===== src/rtl/period_meter_pkg.sv =====
// Shared types and constants for the period meter.
package period_meter_pkg;

  typedef enum logic [1:0] {
    IDLE,
    MEASURE,
    OVERFLOW
  } state_t;

  // Averaging window is 2**AVG_LOG2 measurements.
  localparam int AVG_LOG2 = 2;

endpackage


===== src/rtl/module_sync_edge.sv =====
// Multi-flop synchronizer plus registered rising-edge detector for an
// asynchronous input. edge_pulse is high for one cycle per rising edge.
module module_sync_edge #(
  parameter int SYNC_STAGES = 2
) (
  input  logic clk,
  input  logic rst,
  input  logic sig_in,
  output logic edge_pulse
);

  logic [SYNC_STAGES-1:0] sync_q;
  logic                   prev_q;

  // Synchronizer chain, previous-level flop and registered edge pulse.
  always_ff @(posedge clk) begin
    if (rst) begin
      sync_q     <= '0;
      prev_q     <= 1'b0;
      edge_pulse <= 1'b0;
    end else begin
      sync_q     <= {sync_q[SYNC_STAGES-2:0], sig_in};
      prev_q     <= sync_q[SYNC_STAGES-1];
      edge_pulse <= sync_q[SYNC_STAGES-1] & ~prev_q;
    end
  end

endmodule


===== src/rtl/module_period_meter.sv =====
// Period meter: counts clk cycles between rising edges of an asynchronous
// periodic input. Counter saturates at 2**WIDTH-1 and raises ovf_out.
// Optional build macro PERIOD_METER_AVG_EN reports the truncated mean of
// every four measurements instead of each individual measurement.
module module_period_meter
  import period_meter_pkg::*;
#(
  parameter int WIDTH       = 16,
  parameter int SYNC_STAGES = 2
) (
  input  logic             clk,
  input  logic             rst,
  input  logic             sig_in,
  output logic [WIDTH-1:0] period_out,
  output logic             valid_out,
  output logic             ovf_out
);

  localparam logic [WIDTH-1:0] CNT_MAX = '1;
  localparam logic [WIDTH-1:0] CNT_ONE = WIDTH'(1);

  state_t           state_q;
  state_t           state_nxt;
  logic             edge_pulse;
  logic [WIDTH-1:0] cnt_q;
  logic             sat;
  logic             meas;
  logic             enter_ovf;

  module_sync_edge #(
    .SYNC_STAGES (SYNC_STAGES)
  ) u_sync_edge (
    .clk        (clk),
    .rst        (rst),
    .sig_in     (sig_in),
    .edge_pulse (edge_pulse)
  );

  assign sat = (cnt_q == CNT_MAX);

  // State register.
  always_ff @(posedge clk) begin
    if (rst) state_q <= IDLE;
    else     state_q <= state_nxt;
  end

  // Next-state logic; an edge coincident with saturation is a measurement.
  always_comb begin
    state_nxt = state_q;
    unique case (state_q)
      IDLE:     if (edge_pulse) state_nxt = MEASURE;
      MEASURE:  if (!edge_pulse && sat) state_nxt = OVERFLOW;
      OVERFLOW: if (edge_pulse) state_nxt = MEASURE;
      default:  state_nxt = IDLE;
    endcase
  end

  // Action decode: a completed measurement or the entry into overflow.
  always_comb begin
    meas      = 1'b0;
    enter_ovf = 1'b0;
    if (state_q == MEASURE) begin
      meas      = edge_pulse;
      enter_ovf = !edge_pulse && sat;
    end
  end

  // Cycle counter: restarts at 1 on every edge, saturates instead of wrapping.
  always_ff @(posedge clk) begin
    if (rst) begin
      cnt_q <= '0;
    end else if (edge_pulse) begin
      cnt_q <= CNT_ONE;
    end else if (state_q == MEASURE && !sat) begin
      cnt_q <= cnt_q + CNT_ONE;
    end
  end

  // Overflow flag: set on entering overflow, cleared by the next measurement.
  always_ff @(posedge clk) begin
    if (rst)            ovf_out <= 1'b0;
    else if (enter_ovf) ovf_out <= 1'b1;
    else if (meas)      ovf_out <= 1'b0;
  end

`ifdef PERIOD_METER_AVG_EN
  localparam int SUM_W = WIDTH + AVG_LOG2;

  logic [SUM_W-1:0]    sum_q;
  logic [SUM_W-1:0]    sum_nxt;
  logic [AVG_LOG2-1:0] idx_q;

  // Truncating divide of the window sum by the window length.
  function automatic logic [WIDTH-1:0] avg_trunc(input logic [SUM_W-1:0] s);
    return s[SUM_W-1:AVG_LOG2];
  endfunction

  assign sum_nxt = sum_q + SUM_W'(cnt_q);

  // Averager: accumulate four measurements, then publish their mean.
  always_ff @(posedge clk) begin
    if (rst) begin
      sum_q      <= '0;
      idx_q      <= '0;
      period_out <= '0;
      valid_out  <= 1'b0;
    end else begin
      valid_out <= 1'b0;
      if (enter_ovf) begin
        sum_q <= '0;
        idx_q <= '0;
      end else if (meas) begin
        if (idx_q == '1) begin
          period_out <= avg_trunc(sum_nxt);
          valid_out  <= 1'b1;
          sum_q      <= '0;
          idx_q      <= '0;
        end else begin
          sum_q <= sum_nxt;
          idx_q <= idx_q + AVG_LOG2'(1);
        end
      end
    end
  end
`else
  // Publish every measurement directly.
  always_ff @(posedge clk) begin
    if (rst) begin
      period_out <= '0;
      valid_out  <= 1'b0;
    end else begin
      valid_out <= meas;
      if (meas) period_out <= cnt_q;
    end
  end
`endif

endmodule


===== config.mk =====
export PLATFORM = ihp-sg13g2
export DESIGN_NAME = module_period_meter
export DESIGN_NICKNAME = d
export VERILOG_FILES = /design/src/rtl/period_meter_pkg.sv /design/src/rtl/module_sync_edge.sv /design/src/rtl/module_period_meter.sv
export SDC_FILE = /design/constraint.sdc
export NUM_CORES = 1
export LEC_CHECK = 0
export ABC_AREA = 1
export BUFFER_PORTS_ARGS = -buffer_cell sg13g2_buf_2
export CAP_MARGIN = 5
export CORE_MARGIN = 20
export CORE_UTILIZATION = 35
export DETAILED_ROUTE_END_ITERATION = 7
export PLACE_DENSITY = 0.5
export SLEW_MARGIN = 40
export SYNTH_ARGS = -nofsm -noshare
export SYNTH_HDL_FRONTEND = slang
export SYNTH_SLANG_ARGS = --single-unit

===== constraint.sdc =====
create_clock -name clk -period 2.6 [get_ports clk]
set_input_delay 0.39 -clock clk [delete_from_list [all_inputs] [get_ports clk]]
set_output_delay 0.39 -clock clk [all_outputs]
set_load 0.01 [all_outputs]

=== Word level (Yosys, flattened, before mapping) ===
Index checks and enable logic that the tools add are counted.
Widths: inputs -> output; s select.

* Output and inout bits: 18
* Register bits after elaboration: 40
* Logic and storage cells: 36

* Bitwise gates (word level): 2
* Equal/unequal tests: 5
* $add $sub $neg: 1
* Mux-type cells: 9
* Reduce and logical (&&, ||, !) cells: 10

{| class="wikitable"
|+ Operator list
! kind !! number
|-
| $add 16x1->16 const B || 1
|-
| $eq 16x16->1 const B || 1
|-
| $mux 1 || 6
|-
| $mux 2 || 2
|-
| $ne 2x1->1 const B || 2
|-
| $pmux 2 s2 || 1
|-
| $reduce_bool 2->1 || 2
|-
| $reduce_or 2->1 || 2
|-
| $eq 2x1->1 const B || 1
|-
| $eq 2x2->1 const B || 1
|-
| $logic_and 1x1->1 || 2
|-
| $logic_not 1->1 || 2
|-
| $logic_not 2->1 || 1
|-
| $reduce_and 2->1 || 1
|-
| $and 1x1->1 || 1
|-
| $not 1->1 || 1
|}

=== Logic depth before layout (Yosys ltp) ===
Gate-level depths: netlist of run 1.

* Depth after elaboration: 5
* Depth in mapped cells: 10
* Depth with buffers taken out: 10

=== Modules after synthesis ===
A second synthesis of run 1 with hierarchy kept.

* Cells, all modules: 205
* Area, all modules: 3340.3 sq um

{| class="wikitable"
|+ By module, submodules not included
! module !! instances !! seq. area each (sq um) !! cells each !! area an instance (sq um)
|-
| module_period_meter || 1 || 1763.6 || 195 || 3084.5
|-
| module_sync_edge || 1 || 196.0 || 10 || 255.8
|}

=== Worst setup path after synthesis of run 1 ===
OpenSTA, ideal clock, no wires.

* Path type: reg2reg
* From: reg cnt_q[0]
* To: reg cnt_q[13]
* Path buffers: 1
* Setup time: 0.126 ns
* Arrival time: 1.220 ns
* Cell stages (with the launch flop): 11
* Slack: 1.254 ns
* Path through: dfrbpq_1 > nand2_2 > inv_2 > nand4_1 > nor3_2 > nand3_1 > nand2_2 > nand2_2 > buf_8 > nand2_2 > a21oi_1

* Word-level cells in the longest chain between the ends: 3
* Elaborated cells on any way between the ends: 4

{| class="wikitable"
|+ Ends and longest elaborated chain
! element !! line !! source
|-
| start: declaration || module_period_meter.sv:25 || <nowiki>logic [WIDTH-1:0] cnt_q;</nowiki>
|-
| start signal: assignment || module_period_meter.sv:75 || <nowiki>cnt_q <= cnt_q + CNT_ONE;</nowiki>
|-
| parallel branches: the longest is 3 deep, another holds $add 16x1->16 || n/a ||
|}

Parallel ways; which one is timed is not known.
A chain may end at the register's enable or synchronous reset.

=== Worst setup path in the final report of run 1 ===
* From: reg cnt_q[0]
* To: reg cnt_q[7]

The elaborated chain is that of the path after synthesis.

==> impl_metrics.json, run 1 <==
{
  "rsz0062_at_grt": "no",
  "htreeDepth": 3,
  "yosys.area.top_type": "dfrbpq_1",
  "grt_max_degree": 9,
  "num_antenna_cells": 0,
  "fin_tns_setup_ns": 0,
  "wl_metal3_mm": 2.335,
  "crit_slowest_cell": "nand4_1",
  "cts_resized": 0,
  "cts_setup_buffers": 0,
  "synthesis.instances": 207,
  "n_tap_cell": 0,
  "end_kind": "flop",
  "synth_most_common_cell": "dfrbpq_1",
  "placedCellCount": 271,
  "dr.pass1.iters": 4,
  "worst_ep_arrival_time_ns": 1.74,
  "area_growth_syn_to_layout_pct": 18.29,
  "crit_path_max_fanout": 8,
  "setup_viol": 0,
  "routabilityCongestion": 0.4889,
  "clock_skew_ns": 0.004281,
  "ys.flop_type": "dfrbpq_1",
  "cp.required_ns": 2.71,
  "grt.total_usage_pct": 4.052,
  "metal2_length_mm": 2.837,
  "cts.path.max_buffers": 2,
  "drt-total-wl_mm": 5.216,
  "ctsRootBufferMaster": "buf_4",
  "fp.dieArea_sq_um": 19050,
  "via_count": 1362,
  "crit_type": "reg -> reg",
  "final_layout_size_suffix_gt1_share_pct": 16.43,
  "reg2reg_to": "cnt_q[7]",
  "cp-endpoint": "cnt_q[7]",
  "crit_chain": "nand2_2 > inv_2 > nand4_1 > nor3_2 > nand3_1 > nand2_2 > nand2_2 > buf_1 > nand3_1 > nand2_1 > nor2_1",
  "seq_area_frac_synth_pct": 58.28,
  "cts.sinks": 40,
  "ff2ff_path_depth": 11,
  "worstSkewPairLatency_ns": 0.23,
  "maxSlewHeadroom_pct": 89.12,
  "drv_slew": 0,
  "peakVddDrop_mv": 3.945,
  "ys_types": 22,
  "wl_metal4_um": 43,
  "cts.clk_slew.worst_paths_ns": 0.04,
  "p_per_area_nw_per_um2": 291.7,
  "route.detailed.drc": 0,
  "wl_per_cell_um": 18.63,
  "drt_iter0_drc": 54,
  "yosysWarningCount": 1,
  "synth_top_area_share_pct": 58.28,
  "final_cells": 280,
  "worst_pin_slew_ns": 0.2729,
  "first_global_vias": 1443,
  "r2r_start": "cnt_q[0]",
  "fmax_ghz": 0.6122,
  "holdBufCountCts": 0,
  "fin_crit_sh_pct": 62.82,
  "final_nets": 285,
  "min_path_type": "reg -> reg",
  "ios": 21,
  "synthTopCellsByArea": "dfrbpq_1 (58%), nand2_1 (6.9%), a21oi_1 (5.1%)",
  "antenna_found_initial": 0,
  "cts_made_buffers": 9,
  "start_util_pct": 36.51,
  "rrSetupSlack_ns": 0.97,
  "vias_per_cell": 4.864,
  "drv_cap": 0,
  "die_w_um": 138.0,
  "numPortBuffers": 20,
  "grt-ovfl-total": 0,
  "ys_top_cells_by_count": "dfrbpq_1 (40), nand2_1 (32), inv_1 (29)",
  "drv_fanout": 0,
  "cts_tree": "built",
  "hold_viol_final": 0,
  "core.rowCount": 25,
  "cp-startpoint": "cnt_q[0]",
  "worstSetupStartpointType": "flop",
  "synth_area_per_cell_sq_um": 16.24,
  "min_from": "u_sync_edge.prev_q",
  "coreArea_sq_um": 9208,
  "cpPeakStageDelay_ns": 0.25,
  "dpl.hpwl_mm": 3.928,
  "status": "complete, no violations",
  "p_leak_uw": 0.3357,
  "period_needed_ns": 1.633,
  "yosys_register_bits": 40,
  "syn-cell-area_sq_um": 3362,
  "crit_path_frequent_cell": "nand2_2",
  "dieHeight_um": 138.0,
  "ant_nets": 0,
  "grt_pass1_wl_mm": 8.380
}
-- placed cells by master (no fill, tap or decap) --
cell type  count
buf_2         20
nor2b_2        1
inv_2          2
nand4_1        2
dfrbpq_1      40
nand3_1        9
a21oi_2        4
nor2b_1        8
nor2_2         1
buf_1         10
nand2_2        8
o21ai_1       17
nor3_2         1
nand2_1       32
buf_4          9
and2_1         2
nor2_1        17
nand2b_1       2
inv_1         29
nor3_1         2
xnor2_1        5
tiehi         40
a21oi_1       19
-- how the worst min path moves through the flow --
stage | slack [ns] | endpoint | cells past startpoint
after floorplan | 0.22 | u_sync_edge.edge_pulse | 1
after global placement | 0.23 | u_sync_edge.edge_pulse | 1
after detailed placement | 0.23 | u_sync_edge.edge_pulse | 1
after CTS | 0.24 | u_sync_edge.edge_pulse | 1
after global routing | 0.25 | u_sync_edge.edge_pulse | 1
final | 0.24 | u_sync_edge.edge_pulse | 1
-- flip-flops by register name (all words and copies together), names as in the netlist --
name / count
u_sync_edge.edge_pulse: 1
period_out: 16
cnt_q: 16
u_sync_edge.prev_q: 1
valid_out: 1
ovf_out: 1
u_sync_edge.sync_q: 2
state_q: 2
-- layout make-up --
type                            count  area (sq um)
Timing Repair Buffer               30         254.0
Inverter                           31         172.4
Clock buffer                        9         130.6
Sequential cell                    40          1960
Multi-Input combinational cell    130          1170
Fill cell                         587          5231
Tie cell                           40         290.3
-- routing by layer --
| metal | part of all wire (%) | up-vias | track usage (%) |
|---|---|---|---|
| Metal5 | 0 | - | 0 |
| Metal4 | 0.82 | 0 | 0 |
| Metal3 | 45 | 8 | 6.379 |
| Metal2 | 54 | 564 | 10.30 |
| Metal1 | - | 790 | - |
-- per-stage QoR --
stage	setup slack (ns)	hold slack, ns	utilization (%)	total power [uW]	instance area [sq um]
after floorplan	1.254	0.2215	-	898.1	3645
after global placement	1.014	0.2290	41.77	908.7	3847
after detailed placement	0.9530	0.2271	41.77	909.0	3847
after CTS	0.9421	0.2392	43.19	1175	3977
after global routing	0.7457	0.2493	43.19	1203	3977
final	0.9666	0.2366	43.19	1160	3977
-- power breakdown --
group	internal (uW)	switching [uW]	total [uW]
clock	127	134	261
combinational	14.2	40.0	54.2
sequential	841	4.18	845
-- kinds of logic (layout without fill, tap and decap cells) --
kind of cell / count (synthesis) / after routing / share of synthesized area [%]
AO/OA/AOI/OAI: 40 / 40 / 11.44
XOR/XNOR: 5 / 5 / 2.159
buffers and inverters: 36 / 70 / 6.692
flip-flops: 40 / 40 / 58.28
other: 1 / 40 / 0.2159
AND/OR/NAND/NOR: 85 / 85 / 21.21
-- worst max-delay path: cells and delay by family, from the launching register on --
kind / cells / cell delay [ns]
buf+inv: 2 / 0.24
flops: 1 / 0.24
simple gates: 9 / 1.04
No activity file was read; power rests on OpenSTA's default activity.
==> run 2: changes to the inputs <==
Settings changed: ABC_AREA 1 to 0, PLACE_DENSITY 0.5 to 0.52.
Clock period 2.6 ns to 1.5 ns, I/O delays scaled along.
==> run 2 against run 1 <==
- wire length is 5.3% higher
- highest routed layer unchanged
- via count is 7.9% higher
- utilization is 0.055 points lower
- setup slack worse by 0.73 ns
- area after synthesis is 0.38% higher
- non-clock buffer count is 3 higher
- power is 67% higher
==> impl_metrics.json, run 2 <==
{
  "status": "complete, no violations",
  "antenna_found_initial": 0,
  "htreeDepth": 3,
  "synth_most_common_cell": "dfrbpq_1",
  "num_antenna_cells": 0,
  "fp.dieArea_sq_um": 19100,
  "final_layout_size_suffix_gt1_share_pct": 13.06,
  "ios": 21,
  "maxSlewHeadroom_pct": 87.18,
  "synth_top_area_share_pct": 58.06,
  "area_growth_syn_to_layout_pct": 18.28,
  "fin_crit_sh_pct": 84.07,
  "cts.sinks": 40,
  "fin_tns_setup_ns": 0,
  "yosys.area.top_type": "dfrbpq_1",
  "final_nets": 273,
  "drt-total-wl_mm": 5.493,
  "nFillCells": 590,
  "setup_viol": 0,
  "route.detailed.drc": 0,
  "via_count": 1470,
  "cts_made_buffers": 9,
  "final_cells": 268,
  "clkPwrFrac_pct": 23.1,
  "period_needed_ns": 1.261,
  "ys_types": 28,
  "seq_area_frac_synth_pct": 58.06,
  "min_path_type": "in -> reg",
  "coreArea_sq_um": 9253,
  "first_global_vias": 1512,
  "worstSkewPairLatency_ns": 0.23,
  "worst_ep_arrival_time_ns": 1.35,
  "ys_top_cells_by_count": "dfrbpq_1 (40), nand2_1 (39), a21oi_1 (32)",
  "yosysWarningCount": 1,
  "rsz0062_at_grt": "no",
  "start_util_pct": 36.47,
  "yosys_register_bits": 40,
  "placed_cell_area_sq_um": 3861,
  "drv_slew": 0,
  "synthesis.instances": 197,
  "wl_per_cell_um": 20.50,
  "synthTopCellsByArea": "dfrbpq_1 (58%), a21oi_1 (8.6%), nand2_1 (8.4%)",
  "p_sw_uw": 262.9,
  "clock_skew_ns": 0.008437,
  "p_seq_share_pct": 74.7,
  "vias_per_cell": 5.485,
  "ant_nets": 0,
  "p_comb_share_pct": 2.2,
  "dieHeight_um": 138.2,
  "crit_path_max_fanout": 7,
  "cts_tree": "built",
  "end_kind": "flop",
  "cts.clk_slew.worst_paths_ns": 0.05,
  "cts.path.max_buffers": 2,
  "p_leak_uw": 0.3367,
  "grt-ovfl-total": 0,
  "drv_cap": 0,
  "numPortBuffers": 20,
  "ys.flop_type": "dfrbpq_1",
  "internal_power_uw": 1677,
  "reg_top3": "cnt_q: 16 flops, period_out: 16 flops",
  "worstSetupStartpointType": "flop",
  "syn-cell-area_sq_um": 3375,
  "dpl.hpwl_mm": 4.174,
  "worst_pin_slew_ns": 0.3214,
  "routabilityCongestion": 0.4733,
  "hold_viol_final": 0,
  "n_tap_cell": 0,
  "dr.pass1.iters": 4,
  "synth_area_per_cell_sq_um": 17.13,
  "drt_iter0_drc": 46,
  "fin_ws_ns": 0.2390,
  "core.rowCount": 25,
  "fmax_ghz": 0.7930,
  "pre_cts_slack_ns": 0.2507,
  "holdBufCountCts": 0,
  "cts_resized": 0,
  "die_w_um": 138.2,
  "grt_pass1_wl_mm": 9.100,
  "grt_max_degree": 9,
  "crit_type": "reg -> reg",
  "cts_setup_buffers": 0,
  "drv_fanout": 0,
  "switching_share_pct": 13.55,
  "grt.total_usage_pct": 4.302,
  "p_per_area_nw_per_um2": 486.1,
  "placedCellCount": 259,
  "ctsRootBufferMaster": "buf_4",
  "cp.required_ns": 1.59,
  "final_cell_mix": "dfrbpq_1 (40), tiehi (40), nand2_1 (39)",
  "final_area_sq_um": 3992,
  "peakVddDrop_mv": 3.460
}
==> run 2: critical path, cell delays in order (launching register included) <==
cell      delay, ns
dfrbpq_1       0.24
nand4_1        0.24
nor4_2         0.32
nand3_1        0.17
a221oi_1       0.14
==> run 2: metal layers <==
layer   up-vias  GRT usage [%]  wire length, um
Metal1      812              -                -
Metal2      646          10.21             2791
Metal3       12          7.330             2673
Metal4        0              0               28
Metal5        -              0                0
==> run 2: area by class of cell <==
| type | instances | area, sq um | share of cell area [%] |
|---|---|---|---|
| clock buffers | 9 | 130.6 | 3.273 |
| flip-flops and latches | 40 | 1960 | 49.09 |
| tie cells | 40 | 290.3 | 7.273 |
| inverters | 4 | 21.77 | 0.5455 |
| multi-input cells | 142 | 1314 | 32.91 |
| repair buffers | 33 | 275.8 | 6.909 |
==> run 2: final timing paths <==
| path | from | to | slack (ns) | cells past startpoint |
|---|---|---|---|---|
| hold / removal | sig_in | u_sync_edge.sync_q[0] | 0.15 | 2 |
| hold reg to reg | u_sync_edge.prev_q | u_sync_edge.edge_pulse | 0.23 | 1 |
| setup / recovery | cnt_q[2] | ovf_out | 0.24 | 4 |
| setup reg to reg | cnt_q[2] | ovf_out | 0.24 | 4 |
==> run 2: cells by family after synthesis <==
kind of cell	share of synthesized area, %
flops	58.06
mux	1.613
other cells	0.2151
simple gates	25.48
buf+inv	2.796
compound gates	11.83
==> run 2: power groups by stage <==
| stage | registers, uW | logic [uW] | clock network, uW |
|---|---|---|---|
| 2_1_floorplan | 1470 | 31.7 | 0 |
| 3_3_place_gp | 1470 | 42.3 | 0 |
| 3_5_place_dp | 1470 | 42.0 | 0 |
| 4_1_cts | 1450 | 42.1 | 474 |
| 5_1_grt | 1450 | 49.5 | 512 |
| 6_report | 1450 | 42.5 | 448 |
==> run 2: per-stage QoR <==
step           utilization, %  total power [uW]  hold slack [ns]
6_report                43.14              1940           0.1462
5_1_grt                 43.14              2009           0.1231
4_1_cts                 43.14              1964           0.1362
3_5_place_dp            41.73              1509           0.2202
3_3_place_gp            41.73              1509           0.2166
2_1_floorplan               -              1498           0.2144
==> run 3: changes to the inputs <==
Clock period 1.5 ns to 1.1 ns, I/O delays scaled along.
==> run 3 against run 2 <==
- hold slack got worse by 0.056 ns
- clock-buffer cell count grew 6
- flip-flop and latch count stayed put
- clock power increased by 56%
- clock skew down 0.0035 ns
- register-to-register slack worse by 0.21 ns
- combinational power grew 46%
- die area did not move
- power is 41% higher
- fmax increased by 17%
- critical path depth increased by 1
- final cell count increased by 12%
- critical path type unchanged
==> impl_metrics.json, run 3 (synthesis results as in run 2) <==
{
  "status": "complete, no violations",
  "rrSetupSlack_ns": 0.03,
  "ff2ff_path_depth": 5,
  "core.rowCount": 25,
  "pre_cts_slack_ns": 0.007829,
  "drv_fanout": 0,
  "period_needed_ns": 1.074,
  "area_growth_syn_to_layout_pct": 26.94,
  "drt_iter0_drc": 60,
  "clock_skew_ns": 0.004899,
  "ant_nets": 0,
  "grt_pass1_wl_mm": 9.504,
  "grt-ovfl-total": 0,
  "cts.sinks": 40,
  "cp.required_ns": 1.21,
  "critPathTopFamily": "simple AND/OR/NAND/NOR gates",
  "rsz0062_at_grt": "yes",
  "worst_pin_slew_ns": 0.2373,
  "worst_ep_arrival_time_ns": 1.19,
  "ctsRootBufferMaster": "buf_4",
  "ios": 21,
  "via_count": 1530,
  "cts.path.max_buffers": 2,
  "p_per_area_nw_per_um2": 639.0,
  "worstSkewPairLatency_ns": 0.23,
  "drt-total-wl_mm": 6.097,
  "coreArea_sq_um": 9253,
  "vias_per_cell": 5.083,
  "final_cells": 301,
  "fmax_ghz": 0.9314,
  "crit_path_frequent_cell": "nand4_1",
  "fin_crit_sh_pct": 97.60,
  "holdPathStages": 2,
  "die_w_um": 138.2,
  "cpPeakStageDelay_ns": 0.18,
  "post-route-util_pct": 46.29,
  "maxSlewHeadroom_pct": 90.54,
  "hold_path_end": "u_sync_edge.sync_q[0]",
  "cts_tree": "built",
  "n_tap_cell": 0,
  "hold_viol_final": 0,
  "crit_slowest_cell": "dfrbpq_1",
  "r2r_start": "cnt_q[8]",
  "min_from": "sig_in",
  "worstSetupStartpointType": "flop",
  "numPortBuffers": 20,
  "final_nets": 300,
  "final_layout_size_suffix_gt1_share_pct": 17.61,
  "wl_per_cell_um": 20.26,
  "num_antenna_cells": 0,
  "peakVddDrop_mv": 5.066,
  "setup_viol": 0,
  "crit_path_max_fanout": 5,
  "fin_tns_setup_ns": 0,
  "crit_chain": "nand4_1 > buf_2 > nor3_2 > nand4_1 > mux2_1",
  "placedCellCount": 285,
  "crit_type": "reg -> reg",
  "final_cell_mix": "tiehi (40), nand2_1 (38), dfrbpq_1 (37)",
  "cts_made_buffers": 9,
  "antenna_found_initial": 0,
  "drv_cap": 0,
  "fp.dieArea_sq_um": 19100,
  "dpl.hpwl_mm": 4.751,
  "fin_ws_ns": 0.02638,
  "routabilityCongestion": 0.4762,
  "path_buf_inv": 1,
  "dr.pass1.iters": 4,
  "route.detailed.drc": 0,
  "htreeDepth": 3,
  "grt.total_usage_pct": 4.511,
  "reg2reg_to": "cnt_q[11]",
  "reg_top3": "cnt_q: 16 flops, period_out: 16 flops",
  "min_path_type": "in -> reg",
  "dieHeight_um": 138.2,
  "holdBufCountCts": 0,
  "drv_slew": 0,
  "final_common_cell": "tiehi",
  "start_util_pct": 36.47,
  "holdWs_ns": 0.08999,
  "cts.clk_slew.worst_paths_ns": 0.04,
  "end_kind": "flop",
  "grt_max_degree": 9,
  "p_leak_uw": 0.3193,
  "first_global_vias": 1615
}
==> run 3: cell types whose count changed in the layout (fill, tap and decap cells not counted), sizes merged <==
cell / delta
buf: +33
==> run 3: layout make-up <==
class / instances / area [sq um]
timing repair buffer: 60 / 495.3
sequential: 40 / 1965
fill: 587 / 4970
multi-input combinational: 142 / 1337
inverter: 4 / 21.77
clock buffer: 15 / 174.2
tie: 40 / 290.3
==> run 3: worst max path at each step <==
stage | cells past startpoint | to | start
3_5_place_dp | 6 | period_out[2] | state_q[0]
5_1_grt | 5 | cnt_q[11] | cnt_q[8]
4_1_cts | 6 | cnt_q[15] | cnt_q[7]
3_3_place_gp | 6 | cnt_q[15] | cnt_q[8]
2_1_floorplan | 4 | ovf_out | cnt_q[2]
6_report | 5 | cnt_q[11] | cnt_q[8]
==> run 3: metal layers <==
metal	up-vias	routed length [um]	GRT usage (%)
Metal3	17	2639	7.093
Metal1	877	-	-
Metal2	636	3321	11.50
Metal5	-	0	0
Metal4	0	136	0
==> run 3: repair_timing <==
action | 4_1_cts | 5_1_grt
gates resized for setup | 2 | 11
setup buffers | 0 | 1
setup endpoints to repair | 5 | 34
endpoints found under the hold margin | 0 | 0
pin swaps | 1 | 11
==> run 3: report_power, final <==
part	switching [uW]	internal (uW)
Sequential	3.42	1970
Clock	338	361
Combinational	45.6	16.3
==> run 3: stage by stage <==
step / power [uW] / area, sq um
floorplan: 2043 / 3661
global placement: 2060 / 4064
detailed placement: 2061 / 4064
CTS: 2774 / 4242
global route: 2830 / 4284
finish: 2737 / 4284
